## src/rtl/ysyx_23060236_clint_slave.sv

```systemverilog
// CLINT read-only AXI4-Lite responder: free-running 64-bit mtime with a
// prescaler, one R beat per accepted AR, and a high-word shadow so that a
// low-then-high read pair observes one consistent 64-bit sample.
module ysyx_23060236_clint_slave #(
    parameter logic [3:0]  TICK_DIV  = 4'd1,
    parameter logic [1:0]  RESP_LAT  = 2'd0,
    parameter logic [63:0] MTIME_RST = 64'h0
) (
    input  logic        clock,
    input  logic        reset,
    input  logic [31:0] araddr,
    input  logic        arvalid,
    output logic        arready,
    output logic [31:0] rdata,
    output logic [1:0]  rresp,
    output logic        rvalid,
    input  logic        rready
);

    // A divider of zero behaves like a divider of one.
    localparam logic [3:0] LP_DIV      = (TICK_DIV == 4'd0) ? 4'd1 : TICK_DIV;
    localparam logic [3:0] LP_DIV_LAST = LP_DIV - 4'd1;

    localparam logic [1:0] ST_IDLE = 2'd0;
    localparam logic [1:0] ST_WAIT = 2'd1;
    localparam logic [1:0] ST_RESP = 2'd2;

    localparam logic [1:0] RESP_OKAY   = 2'b00;
    localparam logic [1:0] RESP_SLVERR = 2'b10;
    localparam logic [1:0] RESP_DECERR = 2'b11;

    logic [1:0]  r_state;
    logic [1:0]  r_cnt;
    logic [63:0] r_mtime;
    logic [3:0]  r_presc;
    logic [31:0] r_shadowHi;
    logic        r_shadowVld;
    logic [31:0] r_rdata;
    logic [1:0]  r_rresp;

    logic        w_arHs;
    logic [31:0] w_decData;
    logic [1:0]  w_decResp;
    logic        w_loHit;
    logic        w_hiHit;
    logic        w_unusedAddrHi;

    // Only the 64 KiB window offset is decoded; the upper address bits are
    // already resolved by the crossbar.
    assign w_unusedAddrHi = ^araddr[31:16];

    assign arready = (r_state == ST_IDLE);
    assign rvalid  = (r_state == ST_RESP);
    assign rdata   = r_rdata;
    assign rresp   = r_rresp;
    assign w_arHs  = arvalid && (r_state == ST_IDLE);

    // Timer: prescaler wraps at the divider and bumps mtime; never stalls.
    always_ff @(posedge clock) begin
        if (reset) begin
            r_presc <= 4'd0;
            r_mtime <= MTIME_RST;
        end else if (r_presc == LP_DIV_LAST) begin
            r_presc <= 4'd0;
            r_mtime <= r_mtime + 64'd1;
        end else begin
            r_presc <= r_presc + 4'd1;
        end
    end

    // Address decode against the live mtime, used only at the AR handshake.
    always_comb begin
        w_decData = 32'd0;
        w_decResp = RESP_DECERR;
        w_loHit   = 1'b0;
        w_hiHit   = 1'b0;
        if (araddr[1:0] != 2'b00) begin
            w_decResp = RESP_SLVERR;
        end else begin
            case (araddr[15:0])
                16'h0000: w_decResp = RESP_OKAY;
                16'hBFF8: begin
                    w_decData = r_mtime[31:0];
                    w_decResp = RESP_OKAY;
                    w_loHit   = 1'b1;
                end
                16'hBFFC: begin
                    w_decData = r_shadowVld ? r_shadowHi : r_mtime[63:32];
                    w_decResp = RESP_OKAY;
                    w_hiHit   = 1'b1;
                end
                default: w_decResp = RESP_DECERR;
            endcase
        end
    end

    // Shadow: a low read captures the matching high word, a high read consumes it.
    always_ff @(posedge clock) begin
        if (reset) begin
            r_shadowHi  <= 32'd0;
            r_shadowVld <= 1'b0;
        end else if (w_arHs && w_loHit) begin
            r_shadowHi  <= r_mtime[63:32];
            r_shadowVld <= 1'b1;
        end else if (w_arHs && w_hiHit) begin
            r_shadowVld <= 1'b0;
        end
    end

    // Read FSM: accept in IDLE, optional WAIT delay, hold the beat in RESP.
    always_ff @(posedge clock) begin
        if (reset) begin
            r_state <= ST_IDLE;
            r_cnt   <= 2'd0;
            r_rdata <= 32'd0;
            r_rresp <= RESP_OKAY;
        end else begin
            case (r_state)
                ST_IDLE: begin
                    if (w_arHs) begin
                        r_rdata <= w_decData;
                        r_rresp <= w_decResp;
                        if (RESP_LAT != 2'd0) begin
                            r_state <= ST_WAIT;
                            r_cnt   <= RESP_LAT;
                        end else begin
                            r_state <= ST_RESP;
                        end
                    end
                end
                ST_WAIT: begin
                    r_cnt <= r_cnt - 2'd1;
                    if (r_cnt == 2'd1) begin
                        r_state <= ST_RESP;
                    end
                end
                ST_RESP: begin
                    if (rready) begin
                        r_state <= ST_IDLE;
                    end
                end
                default: r_state <= ST_IDLE;
            endcase
        end
    end

endmodule
```

## config.mk

```make
export PLATFORM = asap7
export DESIGN_NAME = ysyx_23060236_clint_slave
export DESIGN_NICKNAME = d
export VERILOG_FILES = /design/src/rtl/ysyx_23060236_clint_slave.sv
export SDC_FILE = /design/constraint.sdc
export NUM_CORES = 1
export LEC_CHECK = 0
export BUFFER_PORTS_ARGS = -buffer_cell BUFx2_ASAP7_75t_R
export CORE_MARGIN = 1.5
export CORE_UTILIZATION = 60
export CORNER = BC
export DETAILED_ROUTE_END_ITERATION = 7
export PLACE_DENSITY = 0.93
export SLEW_MARGIN = 20
export SYNTH_ARGS = -nofsm -noshare
export SYNTH_HDL_FRONTEND = slang
export SYNTH_SLANG_ARGS = --single-unit
```

## constraint.sdc

```tcl
# times in ps, capacitances in fF
create_clock -name clock -period 320 [get_ports clock]
set_input_delay 48 -clock clock [delete_from_list [all_inputs] [get_ports clock]]
set_output_delay 48 -clock clock [all_outputs]
set_load 3 [all_outputs]
```

-- Word-level counts from Yosys, hierarchy flattened
Index checks and enable logic that the tools add are counted.
- add/sub/neg operators: 3
- reduce and logical (&&, ||, !) cells: 12
- eq/ne operators: 8
- mux-type cells: 15
- operators by type and width (cell ; number):
    $add 64x1->64 const B ; 1
    $mux 32 ; 2
    $pmux 32 s2 ; 1
    $eq 16x16->1 const B ; 2
    $logic_not 16->1 ; 1
    $mux 2 ; 5
    $mux 1 ; 6
    $pmux 2 s3 ; 1
    $add 4x1->4 const B ; 1
    $eq 2x1->1 const B ; 2
    $logic_not 4->1 ; 1
    $ne 2x1->1 const B ; 2
    $reduce_bool 2->1 ; 2
    $logic_and 1x1->1 ; 3
    $reduce_and 3->1 ; 1
    $reduce_or 3->1 ; 1
    $eq 2x2->1 const B ; 1
    $logic_not 2->1 ; 1
    $ne 2x2->1 const B ; 1
    $reduce_and 2->1 ; 1
    $reduce_or 2->1 ; 1
    $sub 2x1->2 const B ; 1
- output and inout port bits: 36
- register bits after elaboration: 139

-- Logic depth before layout (Yosys ltp)
Gate-level depths: netlist (run 1).
- word-level depth: 6
- gate-level depth with buffers: 7
- mapped depth without buffers: 5

-- Worst setup path after synthesis (run 1)
Ideal clock, no wire load.
- path type: reg-to-reg
- start point: register r_mtime[12]
- end point: register r_mtime[42]
- required time: 305.1 ps
- stages on the path, launching flop included: 6
- path buffers: 0
- period minus slack after synthesis: 235.6 ps
- data arrival time: 220.7 ps
- setup slack: 84.4 ps
- cells stage by stage: DFFHQNx1 -> OR4x1 -> OR5x2 -> OR5x2 -> XOR2x2 -> AND2x4
- word-level cells in the longest chain between the ends: 1
- ends and longest elaborated chain (element ; line ; source):
    start, declared ; 34 ; logic [63:0] r_mtime;
    start signal, assigned ; 65 ; r_mtime <= r_mtime + 64'd1;
    $add 64x1->64 ; 65 ;
Every way passes these cells.
A chain may end at the register's enable or synchronous reset.

-- Worst setup path after layout (run 1)
- start point: register r_mtime[8]
- end point: register r_mtime[42]
Same word-level chain as after synthesis.

==> results.txt, run 1 <==
status: finished, final reports clean
Num CTS Buffers: 17
first-pass GRT wire length: 3.44 mm
Post-Synthesis Cells: 859
IO Port Bufs: 55
die extent in x: 16.4 um
Seq cells post-synth: 136
Finished Layout Cells: 978
Crit. End Element: flop
via/cell ratio: 8.02
Core ar.: 177 um^2
CTS tree: built
Die Y: 16.4 um
Final Cycle Share: 79.5%
n_diodes: 0
CP Max Fanout: 8
vias in the first global route: 7,078
1st-pass router iterations: 4
DIE AREA: 269 um^2
top post-synthesis cells by area: DFFHQNx1 (37%), OA211x2 (7.3%), NAND2x1 (6.0%)
P_leak: 76.3 nW
area share of the largest cell type after synthesis: 36.7%
area of the multi-input gates: 57.5 um^2
Netlist Area Pre-Place: 108 um^2
setup bufs post-CTS: 0
register cell area after layout: 39.7 um^2
clk buf depth: 2
GRT overflow: 0
routability cong.: 0.591
Slew HR: 51.1%
total of warnings raised by yosys: 1
Bufs and invs on worst path: 0
Critical Path Max Stage Delay: 55 ps
Placed Cells: 947
H-tree Lvls: 4
Setup-failing EPs final: 0
Hold Crit Class: input pin to flop
dpl hpwl: 1.47 mm
clk slew on worst S/H paths: 13 ps
syn nets: 895
CTS Hold Buffers Added: 0
WL/cell: 2.17 um
Crit path max-delay family: simple AND/OR/NAND/NOR gates
Slowest cell on crit path: DFFHQNx1
Pwr Total: 1.50 mW
Max-cap violations: 0
RSZ-0062 raised after global routing: false
Std-Cell Rows: 49
clk_skew: 4.41 ps
crit path launch type: flop
biggest area consumer among synthesized cells: DFFHQNx1
fin. max-slew vios: 0
CTS sink cnt: 136
fin nets: 904
Worst-Margin Slew: 156 ps
CP Class: flop to flop
M3 wire length: 1.04 mm
Synth-to-Final Area Change: 7.96%
DRT M2 WL: 763 um
WP data arrival: 308 ps
worst path cell trace: OR4x1, OR5x2, OR5x2, XOR2x2, AND2x4
Pwr Density: 12,800 nW/um^2
total track usage: 9.73%
M4 WL post-DR: 280 um
Max rail drop VDD: 5.11 mV
DRT iter0 DRCs: 239
FMAX: 3.93 GHz
slack of the critical path: 65.5 ps
Post-Place Setup Slack: 65.0 ps
number of library cell types mapped by synthesis: 32
Boundary Pins: 72
Final Hold Violating Endpoints: 0
Clk Latency, worst-skew pair: 63 ps
DRC: 0
mean post-synth cell area: 0.126 um^2
Setup TNS: 0 ps
Starting Density: 60.9%
register area share after synthesis: 36.7%
Final ANT Viol Nets: 0
required time worst endpoint: 373 ps
via count: 7,840
largest net degree at the start of global routing: 49
Fillers: 827
Tmin final: 254 ps
post-CTS sizing: 0
layout cell share with drive strength beyond 1: 33.5%
cell mode on critical path: OR5x2
final wirelength: 2.12 mm
root buffer cell: BUFx4
[flip-flops by register name, summed over array words and instances, names as in the netlist]
signal / cells
r_shadowHi: 32
r_state: 1
r_shadowVld: 1
rresp: 2
rdata: 32
r_presc: 4
r_mtime: 64
[tightest hold or removal path, delay by kind of cell]
kind | cells | cell delay, ps
AOI/OAI and AO/OA | 1 | 7
buffers and inverters | 1 | 12
and+or+nand+nor | 1 | 12
[Yosys cell counts (all sizes together)]
master    n
DFFHQN  136
INV     118
BUF      74
NAND2    74
OA211    68
OR4      62
OR3      58
NOR2     46
AND2     36
OA222    32
AND3     31
OAI21    26
XOR2     24
OR5      15
OR2      14
XNOR2    10
NOR3      9
AND4      6
AND5      5
AO21      4
OA21      4
AOI21     3
NAND3     2
AO211     1
AO31      1
[metrics by stage]
stage | utilization [%] | hold WS (ps) | cell area, um^2
after floorplan | - | 44.2 | 108
final | 65.8 | 4.05 | 117
after global placement | 62.2 | 45.7 | 110
after detailed placement | 62.2 | 45.5 | 110
after CTS | 65.8 | 3.99 | 117
after global routing | 65.8 | 2.51 | 117
[placed cells by master, fill, tap and decap left out, drive strengths merged]
| cell type | instances |
|---|---|
| AND3 | 31 |
| OAI21 | 26 |
| XOR2 | 24 |
| OA21 | 4 |
| OA222 | 32 |
| AND5 | 5 |
| NAND3 | 2 |
| INV | 119 |
| NOR2 | 46 |
| OR3 | 58 |
| BUF | 94 |
| AO31 | 1 |
| AO21 | 4 |
| XNOR2 | 10 |
| AND4 | 6 |
| AOI21 | 3 |
| AND2 | 36 |
| NOR3 | 9 |
| OA211 | 68 |
| NAND2 | 74 |
| DFFHQN | 136 |
| AO211 | 1 |
| OR4 | 62 |
| OR2 | 14 |
| OR5 | 15 |
[layout make-up]
type                       count  share of cell area, %
clock buffer                  30                   5.41
clock inverter                 1                 0.0626
inverter                     118                   4.44
multi-input combinational    531                   49.3
sequential                   136                   34.1
tap                           98                   2.45
timing repair buffer          64                   4.27
[cells by family after synthesis]
group / after synthesis / synth area share, %
simple gates: 358 / 31.4
buf+inv: 192 / 10.0
compound gates: 139 / 16.8
flops: 136 / 36.7
xor+xnor: 34 / 5.05
[path summary, 6_finish.rpt]
kind | from | endpoint | slack (ps) | depth (start not counted)
worst max-delay path | r_mtime[8]$_SDFFE_PP0P_ | r_mtime[42]$_SDFFE_PP0P_ | 66 | 5
worst min-delay path | araddr[0] | rresp[0]$_SDFFE_PP0P_ | 4 | 3
worst max register to register | r_mtime[8]$_SDFFE_PP0P_ | r_mtime[42]$_SDFFE_PP0P_ | 66 | 5
worst min register to register | rresp[0]$_SDFFE_PP0P_ | rresp[0]$_SDFFE_PP0P_ | 46 | 2
[routing by layer]
metal	part of all wire [%]	track usage (%)
M2	36	22.9
M3	49	19.2
M4	13	2.94
M5	2.0	2.22
M6	0	0
M7	0	0
[report_power, final]
part	switching [mW]	total, mW	leakage, nW	internal [mW]
Clock	0.257	0.809	6.07	0.552
Combinational	0.0265	0.0392	47.8	0.0126
Sequential	0.00276	0.647	22.5	0.644
(Power assumes the default switching activity.)
==> inputs of run 2 (changes only) <==
--- a/config.mk
+++ b/config.mk
@@ -5,12 +5,13 @@
 export SDC_FILE = /design/constraint.sdc
 export NUM_CORES = 1
 export LEC_CHECK = 0
+export ABC_AREA = 1
 export BUFFER_PORTS_ARGS = -buffer_cell BUFx2_ASAP7_75t_R
 export CORE_MARGIN = 1.5
-export CORE_UTILIZATION = 60
+export CORE_UTILIZATION = 56
 export CORNER = BC
 export DETAILED_ROUTE_END_ITERATION = 7
-export PLACE_DENSITY = 0.93
+export PLACE_DENSITY = 0.9
 export SLEW_MARGIN = 20
 export SYNTH_ARGS = -nofsm -noshare
 export SYNTH_HDL_FRONTEND = slang
==> constraint.sdc (replaced) <==
# times in ps, capacitances in fF
create_clock -name clock -period 210 [get_ports clock]
set_input_delay 31.5 -clock clock [delete_from_list [all_inputs] [get_ports clock]]
set_output_delay 31.5 -clock clock [all_outputs]
set_load 3 [all_outputs]
==> results.txt, run 2 <==
status: finished, final reports clean
total track usage: 9.55% (-0.18 points)
Post-Synthesis Cells: 1,205 (+40%)
most frequent cells after synthesis: NOR2x1 (253), DFFHQNx1 (136), NAND2x1 (134), INVx1 (131), AOI21x1 (92)
area share of the largest cell type after synthesis: 27.7% (-9.1 points)
Setup TNS: 0 ps (unchanged)
FMAX: 4.89 GHz (+24%)
Die Y: 19.0 um (+16%)
crit path launch type: flop
Combinational Power Share: 5.9% (+3.3 points)
P_leak: 94.7 nW (+24%)
setup bufs post-CTS: 0 (unchanged)
GRT overflow: 0 (unchanged)
Pwr Total: 2.24 mW (+50%)
WL/cell: 2.02 um (-6.9%)
1st-pass router iterations: 4 (unchanged)
DIE AREA: 361 um^2 (+34%)
required time worst endpoint: 259 ps (-114 ps)
Boundary Pins: 72 (unchanged)
Psw: 0.528 mW (+84%)
CTS tree: built
CP Class: flop to flop
IO Port Bufs: 55 (unchanged)
Placed Cells: 1,366 (+44%)
RSZ-0062 raised after global routing: true
Seq cells post-synth: 136 (unchanged)
largest net degree at the start of global routing: 45 (-8.2%)
clk_skew: 4.59 ps (+0.178 ps)
Netlist Area Pre-Place: 143 um^2 (+33%)
most common cell after layout, fill and taps aside: NOR2x1
most common cell in the netlist: NOR2x1
syn nets: 1,241 (+39%)
Max-cap violations: 0 (unchanged)
internal power: 1.71 mW (+41%)
DRC: 0 (unchanged)
total of warnings raised by yosys: 1 (unchanged)
layout cell share with drive strength beyond 1: 23.2% (-10 points)
M3 wire length: 1.50 mm (+45%)
Final Hold Violating Endpoints: 0 (unchanged)
register with the most flip-flops: r_mtime
die extent in x: 19.0 um (+16%)
M4 WL post-DR: 263 um (-6.1%)
ys flop type: DFFHQNx1
biggest area consumer among synthesized cells: DFFHQNx1
root buffer cell: BUFx4
Final Cycle Share: 97.3% (+18 points)
Slew HR: 58.3% (+7.2 points)
Largest register FFs: 64 (unchanged)
Pwr Density: 14,200 nW/um^2 (+11%)
Clk Latency, worst-skew pair: 64 ps (about the same)
Max rail drop VDD: 10.7 mV (+110%)
final wirelength: 2.83 mm (+33%)
H-tree Lvls: 4 (unchanged)
clk slew on worst S/H paths: 13 ps (about the same)
Std-Cell Rows: 58 (+18%)
vias in the first global route: 9,433 (+33%)
fin nets: 1,309 (+45%)
post-CTS sizing: 0 (unchanged)
Final ANT Viol Nets: 0 (unchanged)
CP Max Fanout: 7 (-1)
Core ar.: 250 um^2 (+41%)
Util after Layout: 62.8% (-3.0 points)
first-pass GRT wire length: 4.53 mm (+32%)
Clock power frac: 50.2% (-3.9 points)
DRT M2 WL: 1.00 mm (+31%)
Switching Fraction: 23.6% (+4.5 points)
DRT iter0 DRCs: 162 (-32%)
most frequent cells in the layout: NOR2x1 (253), DFFHQNx1 (135), NAND2x1 (134)
Synth-to-Final Area Change: 9.55%
sequential power share: 44.0% (+0.7 points)
WP data arrival: 254 ps (-54 ps)
Setup-failing EPs final: 0 (unchanged)
register area share after synthesis: 27.7% (-9.1 points)
dpl hpwl: 2.21 mm (+51%)
Num CTS Buffers: 17 (unchanged)
fin. max-slew vios: 0 (unchanged)
via count: 9,892 (+26%)
clk buf depth: 2 (unchanged)
mean post-synth cell area: 0.119 um^2 (-5.3%)
number of library cell types mapped by synthesis: 31 (-3.1%)
Worst-Margin Slew: 134 ps (-22.9 ps)
Finished Layout Cells: 1,401 (+43%)
CTS sink cnt: 136 (unchanged)
Hold Crit Class: input pin to flop
top post-synthesis cells by area: DFFHQNx1 (28%), NOR2x1 (15%), NAND2x1 (8.2%)
routability cong.: 0.590 (-0.14%)
Tmin final: 204 ps (-50.1 ps)
via/cell ratio: 7.06 (-12%)
n_diodes: 0 (unchanged)
Crit. End Element: flop
Starting Density: 57.3% (-3.6 points)
asr flop ratio synth: 0% (unchanged)
==> run 2: per-stage QoR <==
| stage | hold slack [ps] | instance area [um^2] | setup WS, ps |
|---|---|---|---|
| after floorplan | 41.2 | 143 | 13.4 |
| after global placement | 43.3 | 151 | 9.43 |
| after detailed placement | 43.9 | 151 | 6.75 |
| after CTS | 1.12 | 157 | 9.47 |
| after global routing | 2.61 | 157 | -0.314 |
| final | 2.83 | 157 | 5.61 |
==> run 2: final cells by class <==
cell class                      instances  area, um^2
Multi-Input combinational cell        866        92.2
Inverter                              135        6.01
Timing Repair Buffer                  117        10.2
Sequential cell                       136        39.7
Tap cell                              116        3.38
Clock buffer                           24        5.02
Clock inverter                          7       0.612
Fill cell                            1146        93.2
==> run 2: logic make-up (layout without fill, tap and decap cells) <==
| group | Yosys count | after routing | synth area share (%) |
|---|---|---|---|
| DFF | 136 | 136 | 27.7 |
| and+or+nand+nor | 644 | 644 | 47.1 |
| AOI/OAI and AO/OA | 222 | 222 | 17.1 |
| buffers and inverters | 203 | 283 | 8.13 |
==> run 2: timing repair <==
action / in CTS / in global routing
endpoints found under the hold margin: 3 / 0
hold buffers: 4 / 0
endpoints found under the setup margin: 0 / 1
==> run 2: final timing paths <==
kind	startpoint	to	slack [ps]	cells after the start
worst max-delay path	r_presc[2]$_SDFF_PP0_	r_mtime[49]$_SDFFE_PP0P_	6	8
worst min-delay path	araddr[0]	rresp[0]$_SDFFE_PP0P_	3	4
worst max register to register	r_presc[2]$_SDFF_PP0_	r_mtime[49]$_SDFFE_PP0P_	6	8
worst min register to register	r_mtime[19]$_SDFFE_PP0P_	r_mtime[19]$_SDFFE_PP0P_	45	1
==> run 2: worst max-delay path, cell delays in order (launching register included) <==
cell and delay [ps]:
DFFHQNx1 48, NAND2x2 17, NOR2x2 21, NAND2x2 20, NOR2x2 18, INVx1 16, NOR2x1 19, AND3x1 19
NOR3x1 8
==> run 2: routing by layer <==
| layer | track usage (%) | vias up | share of wire, % |
|---|---|---|---|
| M7 | 0 | - | 0 |
| M6 | 0 | 0 | 0 |
| M5 | 2.18 | 2 | 2.4 |
| M4 | 2.14 | 86 | 9.3 |
| M3 | 20.9 | 566 | 53 |
| M2 | 20.8 | 5309 | 35 |
| M1 | - | 3929 | - |
==> run 2: power groups by stage <==
stage	clock [mW]	combinational (mW)	sequential [mW]
finish	1.12	0.131	0.984
global route	1.15	0.135	0.984
CTS	1.12	0.131	0.985
detailed placement	0	0.129	1.01
global placement	0	0.128	1.01
floorplan	0	0.102	1.02
==> inputs of run 3 (changes only) <==
--- a/config.mk
+++ b/config.mk
@@ -7,11 +7,13 @@
 export LEC_CHECK = 0
 export ABC_AREA = 1
 export BUFFER_PORTS_ARGS = -buffer_cell BUFx2_ASAP7_75t_R
+export CAP_MARGIN = 10
 export CORE_MARGIN = 1.5
 export CORE_UTILIZATION = 56
 export CORNER = BC
+export CTS_CLUSTER_DIAMETER = 8
 export DETAILED_ROUTE_END_ITERATION = 7
-export PLACE_DENSITY = 0.9
+export PLACE_DENSITY = 0.79
 export SLEW_MARGIN = 20
 export SYNTH_ARGS = -nofsm -noshare
 export SYNTH_HDL_FRONTEND = slang
==> results.txt, run 3 (same netlist as run 2, synthesis figures left out) <==
status: finished, final reports clean
via/cell ratio: 6.92 (-2.0%)
Clk Latency, worst-skew pair: 63 ps (-2 ps)
CTS sink cnt: 136 (unchanged)
CTS tree: built
Synth-to-Final Area Change: 10.3%
largest net degree at the start of global routing: 42 (-6.7%)
Max rail drop VDD: 5.92 mV (-45%)
Starting Density: 57.3% (unchanged)
clk buf depth: 2 (unchanged)
Std-Cell Rows: 58 (unchanged)
Boundary Pins: 72 (unchanged)
most frequent cells in the layout: NOR2x1 (253), DFFHQNx1 (135), NAND2x1 (134)
Worst-Margin Slew: 104 ps (-30.0 ps)
via count: 9,682 (-2.1%)
fin. max-slew vios: 0 (unchanged)
root buffer cell: BUFx4
GRT overflow: 0 (unchanged)
required time worst endpoint: 263 ps (+4 ps)
crit path launch type: flop
Final Hold Violating Endpoints: 0 (unchanged)
Util after Layout: 63.2% (+0.43 points)
Largest register FFs: 64 (unchanged)
DIE AREA: 361 um^2 (unchanged)
total track usage: 9.38% (-0.17 points)
final std cell area, no fill: 158 um^2 (+0.69%)
Hold Crit Class: input pin to flop
H-tree Lvls: 4 (unchanged)
WP data arrival: 257 ps (+3 ps)
Num CTS Buffers: 17 (unchanged)
internal power: 1.83 mW (+7.2%)
post-placement cell area: 152 um^2 (+0.33%)
clk_skew: 4.14 ps (-0.451 ps)
Pwr Density: 14,900 nW/um^2 (+4.8%)
Setup TNS: 0 ps (unchanged)
fin nets: 1,306 (-0.23%)
clk slew on worst S/H paths: 12 ps (about the same)
1st-pass router iterations: 4 (unchanged)
routability cong.: 0.588 (-0.34%)
WL/cell: 1.98 um (-2.1%)
Final ANT Viol Nets: 0 (unchanged)
n_diodes: 0 (unchanged)
Crit. End Element: flop
Slew HR: 67.6% (+9.4 points)
sequential power share: 41.7% (-2.3 points)
Fillers: 1,306 (+14%)
CP Max Fanout: 6 (-1)
Setup-failing EPs final: 0 (unchanged)
M3 wire length: 1.40 mm (-6.2%)
Final Cycle Share: 97.1% (-0.21 points)
Tmin final: 204 ps (-0.440 ps)
die extent in x: 19.0 um (unchanged)
Clock power frac: 52.7% (+2.5 points)
vias in the first global route: 9,111 (-3.4%)
most common cell after layout, fill and taps aside: NOR2x1
FMAX: 4.90 GHz (+0.22%)
DRC: 0 (unchanged)
RSZ-0062 raised after global routing: false
Core ar.: 250 um^2 (unchanged)
P_leak: 95.8 nW (+1.2%)
M4 WL post-DR: 222 um (-16%)
final wirelength: 2.77 mm (-2.2%)
IO Port Bufs: 55 (unchanged)
register with the most flip-flops: r_mtime
CP Class: flop to flop
DRT M2 WL: 1.08 mm (+7.7%)
Hold WS: 3.57 ps (+0.741 ps)
Combinational Power Share: 5.6% (-0.3 points)
Die Y: 19.0 um (unchanged)
DRT iter0 DRCs: 117 (-28%)
Max-cap violations: 0 (unchanged)
dpl hpwl: 2.18 mm (-1.6%)
Switching Fraction: 22.4% (-1.2 points)
first-pass GRT wire length: 4.46 mm (-1.5%)
Pwr Total: 2.36 mW (+5.5%)
layout cell share with drive strength beyond 1: 23.1% (-0.12 points)
Psw: 0.529 mW (+0.17%)
## run 3: cell count changes in the layout (fill, tap and decap cells not counted), sizes merged
| cell | change |
|---|---|
| INV | -2 |
## run 3: cell type report
type	instances	area, um^2	area share [%]
clock buffers	27	5.92	3.74
clock inverters	5	0.437	0.277
inverters	135	6.01	3.80
multi-input cells	866	92.2	58.3
flip-flops and latches	136	39.7	25.1
well taps	116	3.38	2.14
repair buffers	114	10.5	6.66
## run 3: metal layers
metal	up-vias	global-route usage (%)	share of wire [%]
M6	0	0	0
M5	0	1.97	2.3
M7	-	0	0
M1	3924	-	-
M2	5282	21.6	39
M3	398	19.6	51
M4	78	2.28	8.0
## run 3: final timing paths
kind / startpoint / to / slack, ps / depth (start not counted)
worst max register to register: r_presc[0]$_SDFF_PP0_ / r_mtime[47]$_SDFFE_PP0P_ / 6 / 8
worst max-delay path: r_presc[0]$_SDFF_PP0_ / r_mtime[47]$_SDFFE_PP0P_ / 6 / 8
worst min-delay path: araddr[1] / rresp[0]$_SDFFE_PP0P_ / 4 / 4
worst min register to register: r_mtime[19]$_SDFFE_PP0P_ / r_mtime[19]$_SDFFE_PP0P_ / 45 / 1
## run 3: through the flow
stage	cells	setup slack [ps]
finish	1399	6.05
detailed placement	1365	7.31
floorplan	1205	13.4
CTS	1399	8.56
global placement	1365	9.93
global route	1399	0.105
## run 3: power groups by stage
stage | registers, mW | logic [mW] | clock network [mW]
2_1_floorplan | 1.02 | 0.102 | 0
3_3_place_gp | 1.02 | 0.131 | 0
3_5_place_dp | 1.02 | 0.132 | 0
4_1_cts | 0.985 | 0.133 | 1.25
5_1_grt | 0.984 | 0.138 | 1.28
6_report | 0.985 | 0.133 | 1.24
## run 3: repair_timing
action	in CTS	in global routing
hold buffers	2	0
setup buffers	0	0
gates resized for setup	0	0
hold endpoints to repair	1	0
## run 3: worst max-delay path, stage by stage (launching register included)
cell,delay (ps)
DFFHQNx1,48
NAND2x2,18
NOR2x2,17
NAND2x2,18
NOR2x2,19
NAND3x2,26
NOR2x1,15
AND2x2,20
NOR2x2,7
